### src/rtl/tlk2711_dma_rd_sched.sv
// tlk2711_dma_rd_sched
//   Drives the MM2S DataMover read-command channel for the TLK2711 transmit
//   path. A frame (DDR base, total bytes, chunk size) is split into 72-bit
//   read commands with at most MAX_OUTSTANDING issued but not yet completed.
//   DataMover statuses are checked for tag order and transfer errors; frame
//   completion is reported with a one-cycle o_done pulse.
//
// Ports
//   i_clk, i_rst       clock, asynchronous active-high reset
//   i_soft_rst         synchronous clear with the same effect as i_rst
//   i_start            one-cycle frame start (accepted only in IDLE)
//   i_base_addr        DDR start address, latched on accepted start
//   i_total_len        frame length in bytes, latched on accepted start
//   i_chunk_len        max bytes per command, latched on accepted start
//   o_cmd_data/valid   DataMover command, i_cmd_ready handshakes it
//   i_sts_data/valid   DataMover status {OKAY,SLVERR,DECERR,INTERR,TAG[3:0]}
//   o_sts_ready        high whenever not in reset
//   o_busy             frame in progress
//   o_done             one-cycle frame-complete pulse
//   o_status           [0] DMA error, [1] tag mismatch, [2] config error
//   o_chunk_cnt        statuses accepted in current/last frame (wraps)
module tlk2711_dma_rd_sched #(
  parameter int MAX_OUTSTANDING = 2,
  parameter int BTT_W           = 23
) (
  input  logic             i_clk,
  input  logic             i_rst,
  input  logic             i_soft_rst,
  input  logic             i_start,
  input  logic [31:0]      i_base_addr,
  input  logic [31:0]      i_total_len,
  input  logic [BTT_W-1:0] i_chunk_len,
  output logic [71:0]      o_cmd_data,
  output logic             o_cmd_valid,
  input  logic             i_cmd_ready,
  input  logic [7:0]       i_sts_data,
  input  logic             i_sts_valid,
  output logic             o_sts_ready,
  output logic             o_busy,
  output logic             o_done,
  output logic [3:0]       o_status,
  output logic [15:0]      o_chunk_cnt
);

  typedef enum logic [1:0] {IDLE, RUN, DRAIN, DONE} state_t;

  state_t           state;
  logic [31:0]      cur_addr;
  logic [31:0]      remaining;
  logic [BTT_W-1:0] chunk_len;
  logic [3:0]       outstanding;
  logic [3:0]       iss_idx;
  logic [3:0]       cmp_idx;

  function automatic logic [BTT_W-1:0] next_btt(input logic [31:0] rem,
                                                input logic [BTT_W-1:0] chunk);
    if (rem < 32'(chunk)) return rem[BTT_W-1:0];
    return chunk;
  endfunction

  function automatic logic [71:0] make_cmd(input logic [3:0] tag,
                                           input logic [31:0] addr,
                                           input logic [31:0] rem,
                                           input logic [BTT_W-1:0] chunk);
    logic eof;
    eof = (rem <= 32'(chunk));
    return {4'h0, tag, addr, 1'b0, eof, 6'h00, 1'b1, 23'(next_btt(rem, chunk))};
  endfunction

  // The presented command always describes {cur_addr, remaining}, so its
  // BTT can be recomputed here instead of being sliced back out of o_cmd_data.
  logic [BTT_W-1:0] cur_btt;
  logic             cmd_hs, sts_acc, sts_live, sts_orphan, sts_err, tag_err;
  logic [31:0]      addr_nx, rem_nx;
  logic [3:0]       iss_nx, outst_nx;
  logic [3:0]       status_nx;
  logic             err_nx, issue_nx;

  assign o_sts_ready = ~(i_rst | i_soft_rst);

  assign cur_btt    = next_btt(remaining, chunk_len);
  assign cmd_hs     = o_cmd_valid & i_cmd_ready;
  assign sts_acc    = i_sts_valid & o_sts_ready;
  // A status with nothing outstanding cannot match any command: flag it.
  assign sts_live   = sts_acc & (outstanding != 4'd0);
  assign sts_orphan = sts_acc & (outstanding == 4'd0);
  assign sts_err    = sts_live & (~i_sts_data[7] | (|i_sts_data[6:4]));
  assign tag_err    = (sts_live & (i_sts_data[3:0] != cmp_idx)) | sts_orphan;
  assign addr_nx    = cmd_hs ? cur_addr + 32'(cur_btt) : cur_addr;
  assign rem_nx     = cmd_hs ? remaining - 32'(cur_btt) : remaining;
  assign iss_nx     = iss_idx + {3'b000, cmd_hs};
  assign outst_nx   = outstanding + {3'b000, cmd_hs} - {3'b000, sts_live};
  assign status_nx  = o_status | {2'b00, tag_err, sts_err};
  assign err_nx     = |status_nx[1:0];
  assign issue_nx   = (rem_nx != 32'd0) && (int'(outst_nx) < MAX_OUTSTANDING);

  always_ff @(posedge i_clk or posedge i_rst) begin
    if (i_rst) begin
      state       <= IDLE;
      cur_addr    <= '0;
      remaining   <= '0;
      chunk_len   <= '0;
      outstanding <= '0;
      iss_idx     <= '0;
      cmp_idx     <= '0;
      o_cmd_data  <= '0;
      o_cmd_valid <= 1'b0;
      o_busy      <= 1'b0;
      o_done      <= 1'b0;
      o_status    <= '0;
      o_chunk_cnt <= '0;
    end else if (i_soft_rst) begin
      state       <= IDLE;
      cur_addr    <= '0;
      remaining   <= '0;
      chunk_len   <= '0;
      outstanding <= '0;
      iss_idx     <= '0;
      cmp_idx     <= '0;
      o_cmd_data  <= '0;
      o_cmd_valid <= 1'b0;
      o_busy      <= 1'b0;
      o_done      <= 1'b0;
      o_status    <= '0;
      o_chunk_cnt <= '0;
    end else begin
      case (state)
        IDLE: begin
          o_done <= 1'b0;
          if (i_start) begin
            cur_addr    <= i_base_addr;
            remaining   <= i_total_len;
            chunk_len   <= i_chunk_len;
            outstanding <= '0;
            iss_idx     <= '0;
            cmp_idx     <= '0;
            o_chunk_cnt <= '0;
            if (i_total_len == 32'd0 || i_chunk_len == '0) begin
              state    <= DONE;
              o_done   <= 1'b1;
              o_busy   <= 1'b0;
              o_status <= 4'b0100;
            end else begin
              // First command goes out straight from the inputs so valid
              // rises the cycle after the start edge.
              state       <= RUN;
              o_busy      <= 1'b1;
              o_status    <= '0;
              o_cmd_valid <= 1'b1;
              o_cmd_data  <= make_cmd(4'd0, i_base_addr, i_total_len, i_chunk_len);
            end
          end
        end

        RUN: begin
          cur_addr    <= addr_nx;
          remaining   <= rem_nx;
          iss_idx     <= iss_nx;
          outstanding <= outst_nx;
          o_status    <= status_nx;
          if (sts_live) begin
            o_chunk_cnt <= o_chunk_cnt + 16'd1;
            cmp_idx     <= cmp_idx + 4'd1;
          end
          if (err_nx) begin
            state       <= DRAIN;
            o_cmd_valid <= 1'b0;
          end else if (rem_nx == 32'd0 && outst_nx == 4'd0) begin
            state       <= DONE;
            o_cmd_valid <= 1'b0;
            o_done      <= 1'b1;
            o_busy      <= 1'b0;
          end else begin
            // Without a handshake the inputs to make_cmd are unchanged, so a
            // stalled command stays stable.
            o_cmd_valid <= issue_nx;
            o_cmd_data  <= make_cmd(iss_nx, addr_nx, rem_nx, chunk_len);
          end
        end

        DRAIN: begin
          outstanding <= outst_nx;
          o_status    <= status_nx;
          if (sts_live) begin
            o_chunk_cnt <= o_chunk_cnt + 16'd1;
            cmp_idx     <= cmp_idx + 4'd1;
          end
          if (outst_nx == 4'd0) begin
            state  <= DONE;
            o_done <= 1'b1;
            o_busy <= 1'b0;
          end
        end

        default: begin
          o_done <= 1'b0;
          state  <= IDLE;
        end
      endcase
    end
  end

endmodule
### config.mk
export PLATFORM = ihp-sg13g2
export DESIGN_NAME = tlk2711_dma_rd_sched
export DESIGN_NICKNAME = d
export VERILOG_FILES = /design/src/rtl/tlk2711_dma_rd_sched.sv
export SDC_FILE = /design/constraint.sdc
export NUM_CORES = 1
export LEC_CHECK = 0
export ABC_AREA = 1
export BUFFER_PORTS_ARGS = -buffer_cell sg13g2_buf_2
export CAP_MARGIN = 0
export CORE_MARGIN = 25
export CORE_UTILIZATION = 48
export CTS_CLUSTER_DIAMETER = 60
export DETAILED_ROUTE_END_ITERATION = 10
export PLACE_DENSITY_LB_ADDON = 0.05
export SLEW_MARGIN = 20
export SYNTH_ARGS = -nofsm -noshare
export SYNTH_HDL_FRONTEND = slang
export SYNTH_SLANG_ARGS = --single-unit
### constraint.sdc
create_clock -name i_clk -period 4.8 [get_ports i_clk]
set_clock_uncertainty 0.05 [all_clocks]
set_input_delay 1.44 -clock i_clk [delete_from_list [all_inputs] [get_ports i_clk]]
set_output_delay 1.44 -clock i_clk [all_outputs]
set_load 0.05 [all_outputs]
### ihp-sg13g2_excerpts/config.mk
# From ihp-sg13g2/config.mk (excerpt)
# A value set with ?= is a default, which the design's own settings replace.
export DONT_USE_CELLS += \
sg13g2_lgcp_1 \
sg13g2_sighold \
sg13g2_slgcp_1 \
sg13g2_dfrbp_2
export CORE_MARGIN ?= 17.5
export PLACE_DENSITY ?= 0.65
export MIN_ROUTING_LAYER    ?= Metal2
export MAX_ROUTING_LAYER    ?= Metal5
### ihp-sg13g2_excerpts/tech.lef
# From ihp-sg13g2/lef/sg13g2_tech.lef (excerpt)
LAYER Metal1
  TYPE ROUTING ;
  DIRECTION HORIZONTAL ;
  PITCH 0.42 ;
  WIDTH 0.16 ;
END Metal1
LAYER Metal2
  TYPE ROUTING ;
  DIRECTION VERTICAL ;
  PITCH 0.48 ;
  WIDTH 0.20 ;
END Metal2
LAYER Metal3
  TYPE ROUTING ;
  DIRECTION HORIZONTAL ;
  PITCH 0.42 ;
  WIDTH 0.20 ;
END Metal3
LAYER Metal4
  TYPE ROUTING ;
  DIRECTION VERTICAL ;
  PITCH 0.48 ;
  WIDTH 0.20 ;
END Metal4
LAYER Metal5
  TYPE ROUTING ;
  DIRECTION HORIZONTAL ;
  PITCH 0.42 ;
  WIDTH 0.20 ;
END Metal5
# From ihp-sg13g2/lef/sg13g2_stdcell.lef (excerpt)
SITE CoreSite
  CLASS CORE ;
  SIZE 0.48 BY 3.78 ;
END CoreSite
### ihp-sg13g2_excerpts/setRC.tcl
# From ihp-sg13g2/setRC.tcl (excerpt)
# Resistance in kohm and capacitance in pF, per um of wire. Final timing uses extracted values instead.
set_layer_rc -layer Metal2 -resistance 2.53519E-03 -capacitance 1.69121E-04
set_layer_rc -layer Metal3 -resistance 1.54329E-03 -capacitance 1.82832E-04
set_layer_rc -layer Metal4 -resistance 6.31424E-04 -capacitance 1.66454E-04
set_layer_rc -layer Metal5 -resistance 6.84051E-04 -capacitance 8.57431E-05
set_wire_rc -signal -resistance 2.07259E-03 -capacitance 1.73072E-04
set_wire_rc -clock -resistance 2.48603E-03 -capacitance 1.44812E-04
### ihp-sg13g2_excerpts/cells.lib
/* Excerpt of the cell library that the flow read, with its values unchanged. Cells: for some kinds
   of gate, the type with the most instances after synthesis (run 1). It also covers part of the
   worst setup path after layout (run 1). Delay tables are given for some arcs of that path, cut to
   the rows and columns near its slews and loads. Where several tables fit an arc's edges, the
   slowest sets its delay; tables that set no delay on this path are left out. Everything else is
   left out. */
/* ihp-sg13g2/lib/sg13g2_stdcell_typ_1p20V_25C.lib */
library (sg13g2_stdcell_typ_1p20V_25C) {
  delay_model : table_lookup;
  capacitive_load_unit (1,pf);
  leakage_power_unit : "1pW";
  time_unit : "1ns";
  voltage_unit : "1V";
  input_threshold_pct_fall : 50;
  input_threshold_pct_rise : 50;
  nom_temperature : 25;
  nom_voltage : 1.2;
  output_threshold_pct_fall : 50;
  output_threshold_pct_rise : 50;
  slew_lower_threshold_pct_fall : 20;
  slew_lower_threshold_pct_rise : 20;
  slew_upper_threshold_pct_fall : 80;
  slew_upper_threshold_pct_rise : 80;
  operating_conditions (sg13g2_stdcell_typ_1p20V_25C) {
    process : 1;
    temperature : 25;
    voltage : 1.2;
  }
  lu_table_template (TIMING_DELAY_7x7ds1) {
    variable_1 : input_net_transition;
    variable_2 : total_output_net_capacitance;
  }
  cell (sg13g2_a21oi_2) {
    area : 14.5152;
    pin (Y) {
      direction : "output";
      function : "!((A1*A2)+B1)";
      max_capacitance : 0.6;
      timing () {
        related_pin : "A1";
        timing_sense : negative_unate;
        timing_type : combinational;
        cell_rise (TIMING_DELAY_7x7ds1) {
          index_1 ("0.0966, 0.174");
          index_2 ("0.001, 0.0468");
          values ( \
            "0.0672979, 0.210893", \
            "0.0802396, 0.238021" \
          );
        }
      }
    }
    pin (A1) {
      direction : "input";
      capacitance : 0.00581304;
      rise_capacitance : 0.00575811;
      fall_capacitance : 0.00586796;
    }
    pin (A2) {
      direction : "input";
      capacitance : 0.00608028;
      rise_capacitance : 0.00617136;
      fall_capacitance : 0.0059892;
    }
    pin (B1) {
      direction : "input";
      capacitance : 0.00564011;
      rise_capacitance : 0.00578165;
      fall_capacitance : 0.00549856;
    }
  }
  cell (sg13g2_dfrbpq_1) {
    area : 48.9888;
    cell_leakage_power : 510.516;
    pin (Q) {
      direction : "output";
      function : "IQ";
      max_capacitance : 0.3;
      timing () {
        related_pin : "CLK";
        timing_sense : non_unate;
        timing_type : rising_edge;
        cell_rise (TIMING_DELAY_7x7ds1) {
          index_1 ("0.0186, 0.0966, 0.174");
          index_2 ("0.0234, 0.039");
          values ( \
            "0.221556, 0.264872", \
            "0.259702, 0.303134", \
            "0.28525, 0.328671" \
          );
        }
      }
    }
    pin (CLK) {
      direction : "input";
      capacitance : 0.00276968;
      rise_capacitance : 0.00296935;
      fall_capacitance : 0.00253673;
    }
    pin (D) {
      direction : "input";
      capacitance : 0.00141962;
      rise_capacitance : 0.00140953;
      fall_capacitance : 0.00142972;
    }
    pin (RESET_B) {
      direction : "input";
      capacitance : 0.00508666;
      rise_capacitance : 0.00509659;
      fall_capacitance : 0.00507838;
    }
    ff (IQ,IQN) {
      clear : "RESET_B'";
      clocked_on : "CLK";
      next_state : "D";
    }
  }
  cell (sg13g2_inv_1) {
    area : 5.4432;
    cell_leakage_power : 63.0032;
    pin (Y) {
      direction : "output";
      function : "!(A)";
      max_capacitance : 0.3;
    }
    pin (A) {
      direction : "input";
      capacitance : 0.00286745;
      rise_capacitance : 0.0029192;
      fall_capacitance : 0.00281571;
    }
  }
  cell (sg13g2_inv_4) {
    area : 10.8864;
    pin (Y) {
      direction : "output";
      function : "!(A)";
      max_capacitance : 1.2;
      timing () {
        related_pin : "A";
        timing_sense : negative_unate;
        timing_type : combinational;
        cell_rise (TIMING_DELAY_7x7ds1) {
          index_1 ("0.0186, 0.0966");
          index_2 ("0.001, 0.0936, 0.156");
          values ( \
            "0.01671, 0.0844096, 0.127816", \
            "0.031066, 0.126824, 0.17191" \
          );
        }
      }
    }
    pin (A) {
      direction : "input";
      capacitance : 0.0112211;
      rise_capacitance : 0.0114223;
      fall_capacitance : 0.0110198;
    }
  }
  cell (sg13g2_nand2_1) {
    area : 7.2576;
    cell_leakage_power : 81.2456;
    pin (Y) {
      direction : "output";
      function : "!(A*B)";
      max_capacitance : 0.3;
    }
    pin (A) {
      direction : "input";
      capacitance : 0.00288593;
      rise_capacitance : 0.00292764;
      fall_capacitance : 0.00284422;
    }
    pin (B) {
      direction : "input";
      capacitance : 0.00297812;
      rise_capacitance : 0.00309603;
      fall_capacitance : 0.0028602;
    }
  }
  cell (sg13g2_nand3_1) {
    area : 9.072;
    pin (Y) {
      direction : "output";
      function : "!(A*B*C)";
      max_capacitance : 0.3;
      timing () {
        related_pin : "A";
        timing_sense : negative_unate;
        timing_type : combinational;
        cell_fall (TIMING_DELAY_7x7ds1) {
          index_1 ("0.174, 0.3294, 0.6408");
          index_2 ("0.001, 0.0234");
          values ( \
            "0.0856332, 0.252329", \
            "0.108146, 0.311207", \
            "0.140848, 0.401689" \
          );
        }
      }
    }
    pin (A) {
      direction : "input";
      capacitance : 0.00287977;
      rise_capacitance : 0.00291574;
      fall_capacitance : 0.0028438;
    }
    pin (B) {
      direction : "input";
      capacitance : 0.00300949;
      rise_capacitance : 0.00311491;
      fall_capacitance : 0.00290407;
    }
    pin (C) {
      direction : "input";
      capacitance : 0.00297917;
      rise_capacitance : 0.00310025;
      fall_capacitance : 0.00285809;
    }
  }
  cell (sg13g2_nor2_1) {
    area : 7.2576;
    cell_leakage_power : 82.9235;
    pin (Y) {
      direction : "output";
      function : "!(A+B)";
      max_capacitance : 0.3;
    }
    pin (A) {
      direction : "input";
      capacitance : 0.00304068;
      rise_capacitance : 0.00301218;
      fall_capacitance : 0.00306918;
    }
    pin (B) {
      direction : "input";
      capacitance : 0.00291906;
      rise_capacitance : 0.00299277;
      fall_capacitance : 0.00284534;
    }
  }
  cell (sg13g2_nor2_2) {
    area : 10.8864;
    pin (Y) {
      direction : "output";
      function : "!(A+B)";
      max_capacitance : 0.3;
      timing () {
        related_pin : "B";
        timing_sense : negative_unate;
        timing_type : combinational;
        cell_rise (TIMING_DELAY_7x7ds1) {
          index_1 ("0.0186, 0.0966");
          index_2 ("0.001, 0.0234, 0.039");
          values ( \
            "0.0310609, 0.0993172, 0.144975", \
            "0.0515849, 0.133242, 0.179925" \
          );
        }
      }
    }
    pin (A) {
      direction : "input";
      capacitance : 0.00580332;
      rise_capacitance : 0.0057576;
      fall_capacitance : 0.00584904;
    }
    pin (B) {
      direction : "input";
      capacitance : 0.00560432;
      rise_capacitance : 0.00575112;
      fall_capacitance : 0.00545751;
    }
  }
  cell (sg13g2_o21ai_1) {
    area : 9.072;
    cell_leakage_power : 126.64;
    pin (Y) {
      direction : "output";
      function : "!((A1+A2)*B1)";
      max_capacitance : 0.3;
      timing () {
        related_pin : "B1";
        timing_sense : negative_unate;
        timing_type : combinational;
        when : "(!A1 * A2)";
        cell_fall (TIMING_DELAY_7x7ds1) {
          index_1 ("0.0186, 0.0966");
          index_2 ("0.001, 0.0234, 0.039");
          values ( \
            "0.0305325, 0.125421, 0.189685", \
            "0.0513187, 0.164905, 0.230136" \
          );
        }
      }
    }
    pin (A1) {
      direction : "input";
      capacitance : 0.00337155;
      rise_capacitance : 0.00346418;
      fall_capacitance : 0.00327892;
    }
    pin (A2) {
      direction : "input";
      capacitance : 0.0033406;
      rise_capacitance : 0.00352754;
      fall_capacitance : 0.00315366;
    }
    pin (B1) {
      direction : "input";
      capacitance : 0.00320963;
      rise_capacitance : 0.00329962;
      fall_capacitance : 0.00311964;
    }
  }
}
**Word level (Yosys, flattened, before mapping)**

Cells that the tools add are included.

- Register bits after elaboration: 196
- Bits of input ports: 101
- Output and inout bits: 96
- Logic and storage cells: 154

- Add/sub/neg operators: 7
- Magnitude comparators: 6
- Eq/ne operators: 11
- Muxes and demuxes: 77
- Bitwise logic cells: 12
- Reductions and logical operators: 28

Operator list:

| kind | number |
|---|---|
| 72-bit two-way mux | 5 |
| 23-bit two-way mux | 9 |
| 32-bit two-way mux | 6 |
| 72-bit case mux with 2 select lines | 1 |
| 32-bit case mux with 2 select lines | 2 |
| 32-bit by 23-bit < comparator with 1-bit output | 3 |
| 32-bit by 23-bit <= comparator with 1-bit output | 2 |
| 32-bit logical NOT | 2 |
| 16-bit two-way mux | 3 |
| 32-bit by 23-bit adder with 32-bit output | 1 |
| 16-bit case mux with 2 select lines | 1 |
| 4-bit case mux with 2 select lines | 4 |
| 32-bit nonzero test | 1 |
| 32-bit by 23-bit subtractor with 32-bit output | 1 |
| 1-bit two-way mux | 28 |
| 4-bit two-way mux | 7 |
| 23-bit logical NOT | 1 |
| 3-bit inequality test, second input constant | 6 |
| 16-bit by 1-bit adder with 16-bit output, second input constant | 1 |
| 2-bit two-way mux | 6 |
| 3-bit AND reduction | 4 |
| 5-bit AND reduction | 2 |
| 4-bit by 1-bit adder with 4-bit output | 2 |
| 4-bit logical NOT | 2 |
| 25 further kinds | 41 |

**Longest topological paths before layout**

Gate-level depths: netlist (run 1).

- Depth after elaboration: 16
- Gate-level depth with buffers: 48

**Worst setup path after synthesis (run 1)**

No wires, ideal clock.

- Kind: input port to flip-flop
- From: input port i_soft_rst
- To: register o_chunk_cnt[15]
- Library setup time: 127 ps
- Arrival: 3,882 ps
- Data required time: 4,623 ps
- Setup slack: 741 ps
- Stages: 33
- Path buffers: 1
- Cells stage by stage: buf_2 nor2_1 and2_1 nand2_1 a21oi_1 inv_1 nor2_1 nand2_1 nor2b_1 nand2_1 inv_1 nand2_1 nor2b_1 nand2_1 inv_1 nand2_1 inv_1 nand2_1 inv_1 nand2_1 inv_1 nand2_1 inv_1 nand2_1 inv_1 nand2_1 inv_1 nand2_1 inv_1 nand2_1 inv_1 o21ai_1 a21oi_1

- Word-level cells in the longest chain between the ends: 6
- Elaborated cells between the ends (all ways): 9

Ends and longest elaborated chain:

| item | line | text |
|---|---|---|
| start: declaration | 28 | `input logic i_soft_rst,` |
| 1-bit OR | 79 | `assign o_sts_ready = ~(i_rst \| i_soft_rst);` |
| 1-bit NOT | 79 |  |
| named net o_sts_ready | 38 | `output logic o_sts_ready,` |
| 1-bit bitwise AND | 83 | `assign sts_acc = i_sts_valid & o_sts_ready;` |
| 1-bit bitwise AND | 85 | `assign sts_live = sts_acc & (outstanding != 4'd0);` |
| 3-bit by 1-bit inequality test with 1-bit output (no source line) | -- |  |
| 3-bit AND reduction (no source line) | -- |  |
| end signal: assignment | 162 | `o_chunk_cnt <= o_chunk_cnt + 16'd1;` |
| end signal: assignment | 185 | `o_chunk_cnt <= o_chunk_cnt + 16'd1;` |
| end: declaration | 42 | `output logic [15:0] o_chunk_cnt` |

The timed path passes the listed nets, and every way through them passes these cells.
A chain may end at the register's enable or synchronous reset.

**Final worst setup path (run 1)**

- From: register remaining[19]
- To: register o_cmd_data[5]

- Word-level cells in the longest chain between the ends: 16
- Elaborated cells between the ends (all ways): 22

Ends and longest elaborated chain:

| item | line | text |
|---|---|---|
| start: declaration | 49 | `logic [31:0] remaining;` |
| start signal: assignment | 132 | `remaining <= i_total_len;` |
| start signal: assignment | 157 | `remaining <= rem_nx;` |
| 32-bit by 23-bit < comparator with 1-bit output | 57 | `if (rem < 32'(chunk)) return rem[BTT_W-1:0];` |
| 1-bit two-way mux | 57 |  |
| 23-bit two-way mux | 58 | `return chunk;` |
| 32-bit by 23-bit subtractor with 32-bit output | 90 | `assign rem_nx = cmd_hs ? remaining - 32'(cur_btt) : remaining;` |
| 32-bit two-way mux (*) | 90 |  |
| 32-bit by 23-bit < comparator with 1-bit output | 57 |  |
| 1-bit two-way mux | 57 |  |
| 1-bit two-way mux | 168 | `end else if (rem_nx == 32'd0 && outst_nx == 4'd0) begin` |
| 1-bit two-way mux | 165 | `if (err_nx) begin` |
| 1-bit two-way mux | 127 | `case (state)` |
| 1-bit two-way mux | 112 | `end else if (i_soft_rst) begin` |
| 23-bit two-way mux | 58 |  |
| 72-bit two-way mux | 168 |  |
| 72-bit two-way mux | 165 |  |
| 72-bit case mux with 2 select lines | 127 |  |
| 72-bit two-way mux | 112 |  |
| end signal: assignment | 150 | `o_cmd_data <= make_cmd(4'd0, i_base_addr, i_total_len, i_chunk_len);` |
| end signal: assignment | 177 | `o_cmd_data <= make_cmd(iss_nx, addr_nx, rem_nx, chunk_len);` |
| end: declaration | 33 | `output logic [71:0] o_cmd_data,` |

Every way passes the cells marked *; elsewhere a longest branch is shown, timed or not. The select of a mux whose other input is x is not followed.

**The excerpt's cells in the synthesized netlist (run 1)**

Instances and area:

| cell | number | total area (um2) |
|---|---|---|
| nand2_1 | 528 | 3,832.0 |
| inv_1 | 231 | 1,257.4 |
| o21ai_1 | 227 | 2,059.3 |
| nor2_1 | 201 | 1,458.8 |
| dfrbpq_1 | 184 | 9,013.9 |
| nand3_1 | 152 | 1,378.9 |
| nor2_2 | 18 | 196.0 |
| inv_4 | 8 | 87.1 |
| a21oi_2 | 6 | 87.1 |
| other types (31) | 633 | 6,930.1 |
| total | 2,188 | 26,300.7 |

**Slew, load and delay along the final worst setup path (run 1)**

Extracted parasitics: loads include the wires, and delays are computed at the effective capacitance, not at the whole load.

- Kind: flip-flop to flip-flop
- Clock arrival at the launching flip-flop: 0.3686 ns

Arc by arc:

| cell | pins | edge in and out | wire delay to the input (ns) | input slew (ns) | load capacitance (pF) | cell delay (ns) |
|---|---|---|---|---|---|---|
| dfrbpq_1 | CLK -> Q | rise -> rise | 0.0000 | 0.0278 | 0.0304 | 0.2453 |
| inv_4 | A -> Y | rise -> fall | 0.0002 | 0.1288 | 0.0110 | 0.0457 |
| nor2_2 | B -> Y | fall -> rise | 0.0001 | 0.0313 | 0.0219 | 0.1000 |
| nor2_2 | A -> Y | rise -> fall | 0.0004 | 0.1078 | 0.0116 | 0.0722 |
| inv_2 | A -> Y | fall -> rise | 0.0001 | 0.0446 | 0.0060 | 0.0313 |
| nor2_2 | A -> Y | rise -> fall | 0.0000 | 0.0240 | 0.0156 | 0.0438 |
| inv_4 | A -> Y | fall -> rise | 0.0001 | 0.0343 | 0.0084 | 0.0255 |
| o21ai_1 | A2 -> Y | rise -> fall | 0.0001 | 0.0188 | 0.0134 | 0.0914 |
| a21oi_2 | A1 -> Y | fall -> rise | 0.0002 | 0.1047 | 0.0052 | 0.0820 |
| o21ai_1 | B1 -> Y | rise -> fall | 0.0000 | 0.0542 | 0.0136 | 0.0979 |
| nor4_2 | D -> Y | fall -> rise | 0.0002 | 0.1010 | 0.0424 | 0.3388 |
| nand2_2 | B -> Y | rise -> fall | 0.0025 | 0.4005 | 0.0084 | 0.1214 |
| [13 not listed] | -- | -- | -- | -- | -- | -- |
| nand2_1 | B -> Y | rise -> fall | 0.0004 | 0.1188 | 0.0104 | 0.1100 |
| nor2b_2 | A -> Y | fall -> rise | 0.0001 | 0.0782 | 0.0072 | 0.0662 |
| nand2_1 | A -> Y | rise -> fall | 0.0000 | 0.0565 | 0.0078 | 0.0725 |
| nor3_1 | C -> Y | fall -> rise | 0.0001 | 0.0600 | 0.0120 | 0.1684 |
| nand3_1 | A -> Y | rise -> fall | 0.0002 | 0.1842 | 0.0149 | 0.1918 |
| buf_1 | A -> X | fall -> fall | 0.0002 | 0.1638 | 0.0359 | 0.1884 |
| buf_1 | A -> X | fall -> fall | 0.0007 | 0.1175 | 0.0340 | 0.1713 |
| nand3_1 | B -> Y | fall -> rise | 0.0007 | 0.1114 | 0.0065 | 0.0804 |
| nand3_1 | B -> Y | rise -> fall | 0.0001 | 0.0588 | 0.0068 | 0.1030 |
| nand2_1 | A -> Y | fall -> rise | 0.0001 | 0.0821 | 0.0078 | 0.0644 |
| nand2_1 | A -> Y | rise -> fall | 0.0001 | 0.0513 | 0.0064 | 0.0642 |
| nand2_1 | A -> Y | fall -> rise | 0.0001 | 0.0603 | 0.0024 | 0.0388 |

- Arrival: 4.3827 ns
- Data required time: 5.0078 ns
- Setup slack: 0.6252 ns

==> results by group, run 1 <==
Route
  – Total Wirelength: 62,370 µm
  – Metal4 WL post-DR: 1490 µm
  – DR pass1 iterations: 5
  – WL Metal3: ~32,000 µm
  – WL Metal2: 29,280 µm
  – Initial drt markers: 662
  – Via count: 14,300
  – DR WL/cell: 25.39 µm
  – Post-route ant nets: 0
  – Vias per cell: 5.819
  – DRC: 0

Setup path
  – Reg-to-Reg Start: remaining[19]$_DFFE_PP0P_
  – Worst path max stage delay: 0.34 ns
  – WP data arrival: 4.38 ns
  – Crit. End Element: flip-flop
  – Worst R2R End: o_cmd_data[5]$_DFFE_PP0P_
  – CP Launch Type: flip-flop
  – Kind of critical path: reg -> reg
  – CP max-delay cell: nor4_2
  – Slack of the worst reg-to-reg path: approximately 0.63 ns
  – Worst reg2reg path depth: 36
  – Crit-path max FO: 8
  – Worst EP required: between 5 and 6 ns

Floorplanning
  – Die X: 284.1 µm
  – Initial core utilization: 48.90%
  – Core Rows: 61
  – Core Region: 0.05379 mm²
  – Tap cells: 0
  – Chip height: 284.1 µm
  – Die area: around 0.08 mm²
  – Num ports: 197

Clock network
  – Clock buffer depth: 3
  – Post-CTS Setup Inserts: 0
  – Root buffer cell: buf_8
  – Clock transition at path regs: 0.03 ns
  – Clock Latency Late Sink: about 0.38 ns
  – Post-CTS Resized: 0
  – Hold-fix buffers at CTS: 0
  – CTS Buf Count: 49
  – CTS H-Tree Depth: 5
  – Clock sink count: 184
  – CTS tree: built

Placed design
  – Setup WS pre-CTS: just over 0.4 ns
  – Port bufs: 184
  – Cells after DPL: 2,400
  – Post-DP HPWL: 51,800 µm
  – DP Area: 0.02752 mm²
  – Routability cong.: 0.5375

GRT
  – Vias in the first global route: 14,620
  – Metal3 Usage GRT: 18.30%
  – GRT Metal4 Usage: less than 1%
  – Routing usage on Metal2: 21.60%
  – Busiest grt layer: Metal2
  – Initial antenna violation count: 0
  – Gr usage total: 9.945%
  – Largest net degree at the start of global routing: 17
  – First-pass GRT wire length: ~95,000 µm
  – GRT overflow: 0

Timing
  – Slew @ Worst Pin: approximately 0.53 ns
  – Max-fanout violation count: 1
  – Final WS setup: 0.6252 ns
  – Period minus WS final: 4.175 ns
  – Final setup violating endpoints: 0
  – Min Hold Slack: 0.2387 ns
  – Maximum clock rate: 239.5 MHz
  – Unrepaired setup endpoints after global routing: false
  – Slew HR: 79.02%
  – Max-slew violation count: 0
  – Final Hold Vio Count: 0
  – Final period util: 86.98%
  – Fin Setup TNS: 0 ns

Power and ir drop
  – Power Density: 301.8 mW/mm²
  – Total power draw: roughly 8.8 mW
  – Peak supply drop: 5553 µV
  – Leakage: 1667 nW

Hold path
  – Worst hold start: o_chunk_cnt[15]$_DFFE_PP0P_
  – Hold Path End: o_chunk_cnt[15]$_DFFE_PP0P_
  – Min-Delay Path Class: reg -> reg
  – Min-Delay Path Depth: 1

Yosys
  – Syn avg cell area: 12.02 µm²
  – Cells after Synth: 2,188
  – Post-Syn Area: 0.02630 mm²
  – Top FF cell, synth: dfrbpq_1
  – Ys Warns: 1
  – Sequential share of the synthesized area: between 30 and 40%
  – Seq cells post-synth: between 150 and 200
  – Synth cell types: 40

Finish
  – N_diodes: 0
  – Area growth syn-to-layout: 10.52%
  – Nets: 2,552
  – Final Util: 54.04%
  – Layout cell share with drive strength beyond 1: 14.53%
  – Post-route design area: a little under 0.03 mm²
  – Post-route insts no fill: 2,457

Run status
  – Violated checks: max-fanout violations
  – Status: complete, but fails checks

Job
  – Max Cap Viol: 0
## power breakdown
group	internal, mW	switching (mW)	total, mW
Combinational	1.37	2.83	4.21
Clock	0.995	0.530	1.53
Sequential	2.81	0.233	3.04
## cells by family after synthesis
kind of cell | Yosys count | synth area share, %
compound gates | 410 | 14.61
xor+xnor | 37 | 2.042
buf+inv | 390 | 11.92
flops | 184 | 34.27
mux | 21 | 1.456
other cells | 1 | 0.02759
simple gates | 1145 | 35.67
## worst max path at each step
stage,start,to,slack (ns),cells after the start
after CTS,remaining[19]$_DFFE_PP0P_,o_cmd_data[23]$_DFFE_PP0P_,0.61,34
after floorplan,i_soft_rst,o_chunk_cnt[15]$_DFFE_PP0P_,0.74,33
after detailed placement,i_cmd_ready,o_cmd_data[33]$_DFFE_PP0P_,0.41,22
after global placement,i_cmd_ready,o_cmd_data[35]$_DFFE_PP0P_,0.41,22
after global routing,chunk_len[5]$_DFFE_PP0P_,o_cmd_data[3]$_DFFE_PP0P_,0.18,44
final,remaining[19]$_DFFE_PP0P_,o_cmd_data[5]$_DFFE_PP0P_,0.63,36
## layout by cell type, fill, tap and decap left out, types with 14 or more instances in the layout
master,netlist,final
nand2_1,528,528
inv_1,231,238
o21ai_1,227,227
nor2_1,201,201
dfrbpq_1,184,184
buf_2,11,184
nand3_1,152,152
buf_1,78,150
a21oi_1,142,142
nand2_2,65,65
nor3_1,42,42
nor2b_1,36,36
buf_8,28,33
nand2b_1,29,29
xnor2_1,23,23
a22oi_1,23,23
nand4_1,21,21
mux2_1,20,20
nor2_2,18,18
nor4_1,16,16
buf_16,2,16
inv_2,14,15
xor2_1,14,14
## synthesized netlist by cell type, drive strengths merged (14+ instances only)
library cell	instances	share of area, %
nor2b	39	1.4
a22oi	23	0.95
nand3	152	5.2
mux2	21	1.5
nor3	43	1.5
nor2	219	6.3
xnor2	23	1.3
nor4	18	0.83
inv	256	5.7
xor2	14	0.77
o21ai	227	7.8
nand2	593	17
nand2b	30	1.1
dfrbpq	184	34
a21oi	148	5.2
nand4	21	0.87
buf	133	6.2
## area by class of cell
cell class | count | area (µm²)
Fill cell | 3279 | 24720
Multi-Input combinational cell | 1613 | 14150
Sequential cell | 184 | 9014
Timing Repair Buffer | 335 | 2772
Clock buffer | 49 | 1504
Inverter | 256 | 1502
Tie cell | 12 | 87.09
Clock inverter | 8 | 43.55
## worst max-delay path, delay by kind of cell (launching register included)
kind	cells	cell delay [ns]
and+or+nand+nor	25	2.62
buffers and inverters	6	0.64
AOI/OAI and AO/OA	5	0.48
DFF	1	0.25
## metal layers
layer | part of all wire [%] | up-vias
Metal1 | - | 7684
Metal2 | 47 | 6385
Metal3 | 51 | 225
Metal4 | 2.4 | 3
Metal5 | 0.024 | -
## state kept, by name, indices dropped and copies added, names as in the netlist
name	count
cmp_idx	4
iss_idx	4
o_status	3
o_busy	1
chunk_len	23
state	2
o_done	1
o_cmd_data	61
outstanding	4
cur_addr	32
remaining	32
o_cmd_valid	1
o_chunk_cnt	16
Power figures use the tool's default switching activity.
==> run 2, diff against run 1 <==
Settings changed: CORE_UTILIZATION 48 to 40.
==> results by group, run 2 (same netlist as run 1, synthesis figures left out) <==
Route
  – DR pass1 iterations: 4
  – Initial drt markers: ~740
  – DR WL/cell: roughly 27 µm
  – Vias per cell: 5.896
  – Post-route ant nets: 0
  – Total Wirelength: 66,240 µm
  – Via count: 14,510
  – DRC: 0

Setup path
  – Crit. End Element: flip-flop
  – Crit-path max FO: 8
  – Worst path max stage delay: 0.31 ns
  – Reg-to-Reg Start: chunk_len[17]$_DFFE_PP0P_
  – Setup crit end: o_cmd_data[34]$_DFFE_PP0P_
  – CP most frequent cell: o21ai_1
  – CP Launch Type: flip-flop
  – Worst reg2reg path depth: 29
  – WP data arrival: 4.47 ns
  – Worst EP required: between 5 and 6 ns
  – Worst R2R End: o_cmd_data[34]$_DFFE_PP0P_
  – Slack of the worst reg-to-reg path: 0.54 ns
  – Worst Setup SP: chunk_len[17]$_DFFE_PP0P_
  – CP max-delay cell: nor4_2
  – Kind of critical path: reg -> reg

Placed design
  – Port bufs: 184
  – Cells after DPL: 2,403
  – Routability cong.: 0.5227
  – Post-DP HPWL: 55,250 µm

Clock network
  – Post-CTS Setup Inserts: 0
  – Clock buffer depth: 3
  – Root buffer cell: buf_8
  – Clock transition at path regs: 0.03 ns
  – Hold-fix buffers at CTS: 0
  – CTS Buf Count: 49
  – CTS H-Tree Depth: 5
  – Clock sink count: between 150 and 200
  – CTS tree: built
  – Clock Latency Late Sink: between 0.3 and 0.4 ns
  – Post-CTS Resized: 0

Floorplanning
  – Core Region: 0.06479 mm²
  – Tap cells: 0
  – Core Rows: 67
  – Die area: about 0.094 mm²
  – Chip height: 306.4 µm
  – Die X: 306.4 µm
  – Num ports: between 150 and 200
  – Initial core utilization: around 40%

Finish
  – Post-route insts no fill: approximately 2,500
  – N_diodes: 0
  – Top Registers: o_cmd_data x61, cur_addr x32, remaining x32
  – Area growth syn-to-layout: 10.61%
  – Max reg flops: 61
  – Commonest non-fill, non-tap cell in the layout: nand2_1
  – Reg with most FFs: o_cmd_data
  – Most frequent cells in the layout: nand2_1, inv_1, o21ai_1
  – Nets: 2,555
  – Layout cell share with drive strength beyond 1: between 10% and 20%

GRT
  – GRT overflow: 0
  – Largest net degree at the start of global routing: 17
  – First-pass GRT wire length: 100,100 µm
  – Gr usage total: 9.165%
  – Initial antenna violation count: 0
  – Vias in the first global route: 15,240

Power and ir drop
  – Clk pwr share: 17.2%
  – Leakage: 2329 nW
  – Power Density: 302.9 mW/mm²
  – Internal power: 5.179 mW
  – P_sw: about 3.6 mW
  – Combinational Power Share: 48.3%
  – Switching share of power: 41.20%
  – Peak supply drop: a little over 6000 µV
  – Sequential Power Share: between 30% and 40%

Timing
  – Fin Setup TNS: 0 ns
  – Final period util: between 80% and 90%
  – Slew @ Worst Pin: ~0.58 ns
  – Unrepaired setup endpoints after global routing: false
  – Final setup violating endpoints: 0
  – Maximum clock rate: 234.8 MHz
  – Min Hold Slack: 0.2359 ns
  – Max-slew violation count: 0
  – Period minus WS final: approximately 4.3 ns
  – Slew HR: a little under 80%
  – Max-fanout violation count: 1
  – Final Hold Vio Count: 0

Hold path
  – Min-Delay Path Class: reg -> reg

Run status
  – Violated checks: max-fanout violations
  – Status: complete, but fails checks

Job
  – Max Cap Viol: 0
-- run 2: cell count changes in the layout (fill, tap and decap cells not counted) --
cell | before | now
buf_2 | 184 | 189
buf_1 | 150 | 149
buf_4 | 1 | 0
-- run 2: per-layer routing --
layer / routed length (µm) / up-vias / track usage, % / part of all wire (%)
Metal1: - / 7695 / - / -
Metal2: 31120 / 6599 / 19.66 / 47
Metal3: 33750 / 209 / 17.15 / 51
Metal4: 1353 / 2 / 0 / 2.0
Metal5: 15 / - / 0 / 0.023
-- run 2: worst min path at each step --
stage | from | to | slack [ns] | cells after the start
after CTS | o_cmd_data[49]$_DFFE_PP0P_ | o_cmd_data[49]$_DFFE_PP0P_ | 0.24 | 2
final | o_cmd_data[49]$_DFFE_PP0P_ | o_cmd_data[49]$_DFFE_PP0P_ | 0.24 | 2
after floorplan | cur_addr[13]$_DFFE_PP0P_ | cur_addr[13]$_DFFE_PP0P_ | 0.22 | 2
after global routing | cur_addr[15]$_DFFE_PP0P_ | cur_addr[15]$_DFFE_PP0P_ | 0.25 | 2
after detailed placement | o_cmd_data[48]$_DFFE_PP0P_ | o_cmd_data[48]$_DFFE_PP0P_ | 0.23 | 2
after global placement | cur_addr[19]$_DFFE_PP0P_ | cur_addr[19]$_DFFE_PP0P_ | 0.23 | 2
-- run 2: critical path: cells and delay by family (launching register included) --
family,cells,cell delay (ns)
AND/OR/NAND/NOR,15,1.85
buffers and inverters,5,0.81
flip-flops,1,0.25
multiplexers,1,0.20
XOR/XNOR,1,0.12
AO/OA/AOI/OAI,7,0.85
-- run 2: power groups by stage --
stage	Combinational, mW	Clock, mW	Sequential, mW
floorplan	2.99	0	3.35
global placement	4.20	0	3.06
detailed placement	4.22	0	3.06
CTS	4.24	1.54	3.05
global route	4.75	1.61	3.09
finish	4.25	1.52	3.04
-- run 2: final cells by class --
cell class / count / area (µm²)
Clock buffer: 49 / 1504
Clock inverter: 8 / 43.55
Fill cell: 4232 / 35700
Inverter: 256 / 1502
Multi-Input combinational cell: 1613 / 14150
Sequential cell: 184 / 9014
Tie cell: 12 / 87.09
Timing Repair Buffer: 338 / 2796
-- run 2: metrics by stage --
stage	setup slack, ns	utilization, %	instance area, µm²	total power, mW
5_1_grt	0.09898	44.90	29090	9.454
3_3_place_gp	0.3311	42.51	27540	7.265
2_1_floorplan	0.7408	-	26380	6.340
3_5_place_dp	0.3227	42.51	27540	7.286
4_1_cts	0.5253	44.90	29090	8.829
6_report	0.5411	44.90	29090	8.811
==> run 3, diff against run 2 <==
Clock period 4.8 ns to 3.9 ns, I/O delays scaled along.
==> results by group, run 3 (same netlist as run 1, synthesis figures left out) <==
Run status
  – Status: complete, but fails checks
  – Violated checks: max-fanout violations

GRT
  – GRT overflow: 0
  – Largest net degree at the start of global routing: 17
  – First-pass GRT wire length: just over 100,000 µm
  – Initial antenna violation count: 0
  – Vias in the first global route: 15,670
  – Gr usage total: about a tenth

Power and ir drop
  – Switching share of power: between 40% and 50%
  – Peak supply drop: 8494 µV
  – Leakage: 2234 nW
  – Sequential Power Share: 32.2%
  – Combinational Power Share: about half
  – P_sw: 4.720 mW
  – Clk pwr share: 16.2%
  – Total power draw: 11.59 mW
  – Internal power: 6.869 mW
  – Power Density: 372.1 mW/mm²

Floorplanning
  – Initial core utilization: 40.59%
  – Chip height: 306.4 µm
  – Tap cells: 0
  – Core Region: 0.06479 mm²
  – Die area: 0.09390 mm²
  – Core Rows: 67
  – Num ports: roughly 200
  – Die X: 306.4 µm

Setup path
  – Crit-path max FO: 7
  – CP Launch Type: flip-flop
  – CP most frequent cell: buf_1
  – Crit. End Element: flip-flop
  – CP max-delay cell: dfrbpq_2
  – Worst EP required: 4.12 ns
  – Kind of critical path: reg -> reg
  – WP data arrival: 4.01 ns
  – Worst path max stage delay: 0.21 ns

Route
  – Vias per cell: 5.707
  – Total Wirelength: 68,910 µm
  – Initial drt markers: 773
  – Via count: 15,080
  – Post-route ant nets: 0
  – DR WL/cell: 26.08 µm
  – DR pass1 iterations: 5
  – DRC: 0

Timing
  – Max-slew violation count: 0
  – Final period util: a little over nine tenths
  – Maximum clock rate: ~260 MHz
  – Period minus WS final: between 3 and 4 ns
  – Final Hold Vio Count: 0
  – Slew @ Worst Pin: 0.6918 ns
  – Unrepaired setup endpoints after global routing: true
  – Slew HR: 72.41%
  – Final setup violating endpoints: 0
  – Max-fanout violation count: 1

Clock network
  – Clock sink count: 184
  – Clock Latency Late Sink: 0.39 ns
  – CTS Buf Count: 49
  – CTS tree: built
  – Clock transition at path regs: 0.03 ns
  – Root buffer cell: buf_8
  – CTS H-Tree Depth: 5
  – Clock buffer depth: 3

Finish
  – Nets: 2,737
  – Top Registers: o_cmd_data x61, cur_addr x32, remaining x32
  – N_diodes: 0
  – Layout cell share with drive strength beyond 1: about 17%
  – Most frequent cells in the layout: nand2_1, buf_1, inv_1
  – Commonest non-fill, non-tap cell in the layout: nand2_1
  – Area growth syn-to-layout: 18.45%
  – Reg with most FFs: o_cmd_data
  – Post-route insts no fill: around 2,600
  – Max reg flops: 61

Placed design
  – Post-DP HPWL: 57,320 µm
  – Port bufs: 184
  – Cells after DPL: 2,542
  – Routability cong.: 0.5290

Job
  – Max Cap Viol: 0

Hold path
  – Min-Delay Path Class: reg -> reg
[run 3: changes by cell type in the layout (fill, tap and decap cells not counted), sizes merged]
cell / before / now
buf: 387 / 569
[run 3: per-stage QoR]
| step | setup slack, ns | area [µm²] | hold slack [ns] | setup TNS (ns) | util (%) |
|---|---|---|---|---|---|
| after floorplan | 0.1108 | 26380 | 0.2179 | 0 | - |
| after global placement | -0.1345 | 28850 | 0.2284 | -6.867 | 44.53 |
| after detailed placement | -0.1480 | 28850 | 0.2306 | -6.890 | 44.53 |
| after CTS | 0.09336 | 30400 | 0.2404 | 0 | 46.92 |
| after global routing | -0.1763 | 31160 | 0.2538 | -6.077 | 48.08 |
| final | 0.1040 | 31160 | 0.2369 | 0 | 48.08 |
[run 3: final timing paths]
kind / from / end / slack [ns] / depth (start not counted)
setup / recovery: remaining[19]$_DFFE_PP0P_ / o_cmd_data[21]$_DFFE_PP0P_ / 0.10 / 42
hold / removal: o_cmd_data[51]$_DFFE_PP0P_ / o_cmd_data[51]$_DFFE_PP0P_ / 0.24 / 2
setup reg to reg: remaining[19]$_DFFE_PP0P_ / o_cmd_data[21]$_DFFE_PP0P_ / 0.10 / 42
hold reg to reg: o_cmd_data[51]$_DFFE_PP0P_ / o_cmd_data[51]$_DFFE_PP0P_ / 0.24 / 2
max in group asynchronous: i_rst / remaining[8]$_DFFE_PP0P_ / 1.91 / 5
min in group asynchronous: i_rst / state[1]$_DFFE_PP0P_ / 1.15 / 3
[run 3: area by class of cell]
class                      count  area [µm²]
fill                        4143       33640
clock buffer                  49        1504
sequential                   184        9028
timing repair buffer         520        4697
clock inverter                 8       43.55
inverter                     256        1506
tie                           12       87.09
multi-input combinational   1613       14290
[run 3: power groups by stage]
stage               sequential [mW]  clock [mW]  combinational [mW]
floorplan                      4.12           0                3.68
global placement               3.75           0                5.66
detailed placement             3.75           0                5.68
CTS                            3.74        1.90                5.71
global route                   3.79        1.99                6.64
finish                         3.74        1.88                5.97
[run 3: what timing repair did]
action,in CTS,in global routing
gates resized for setup,0,70
setup buffers,0,43
setup endpoints to repair,0,76
hold buffers,0,0
[run 3: routing by layer]
layer	wire (µm)	track usage, %
Metal5	0	0
Metal4	1629	0.2138
Metal3	34730	17.76
Metal2	32560	20.14
[run 3: worst max-delay path, delay by kind of cell, from the launching register on]
kind            cells  cell delay (ns)
buf+inv            27             1.88
flops               1             0.21
simple gates       11             1.10
compound gates      4             0.43
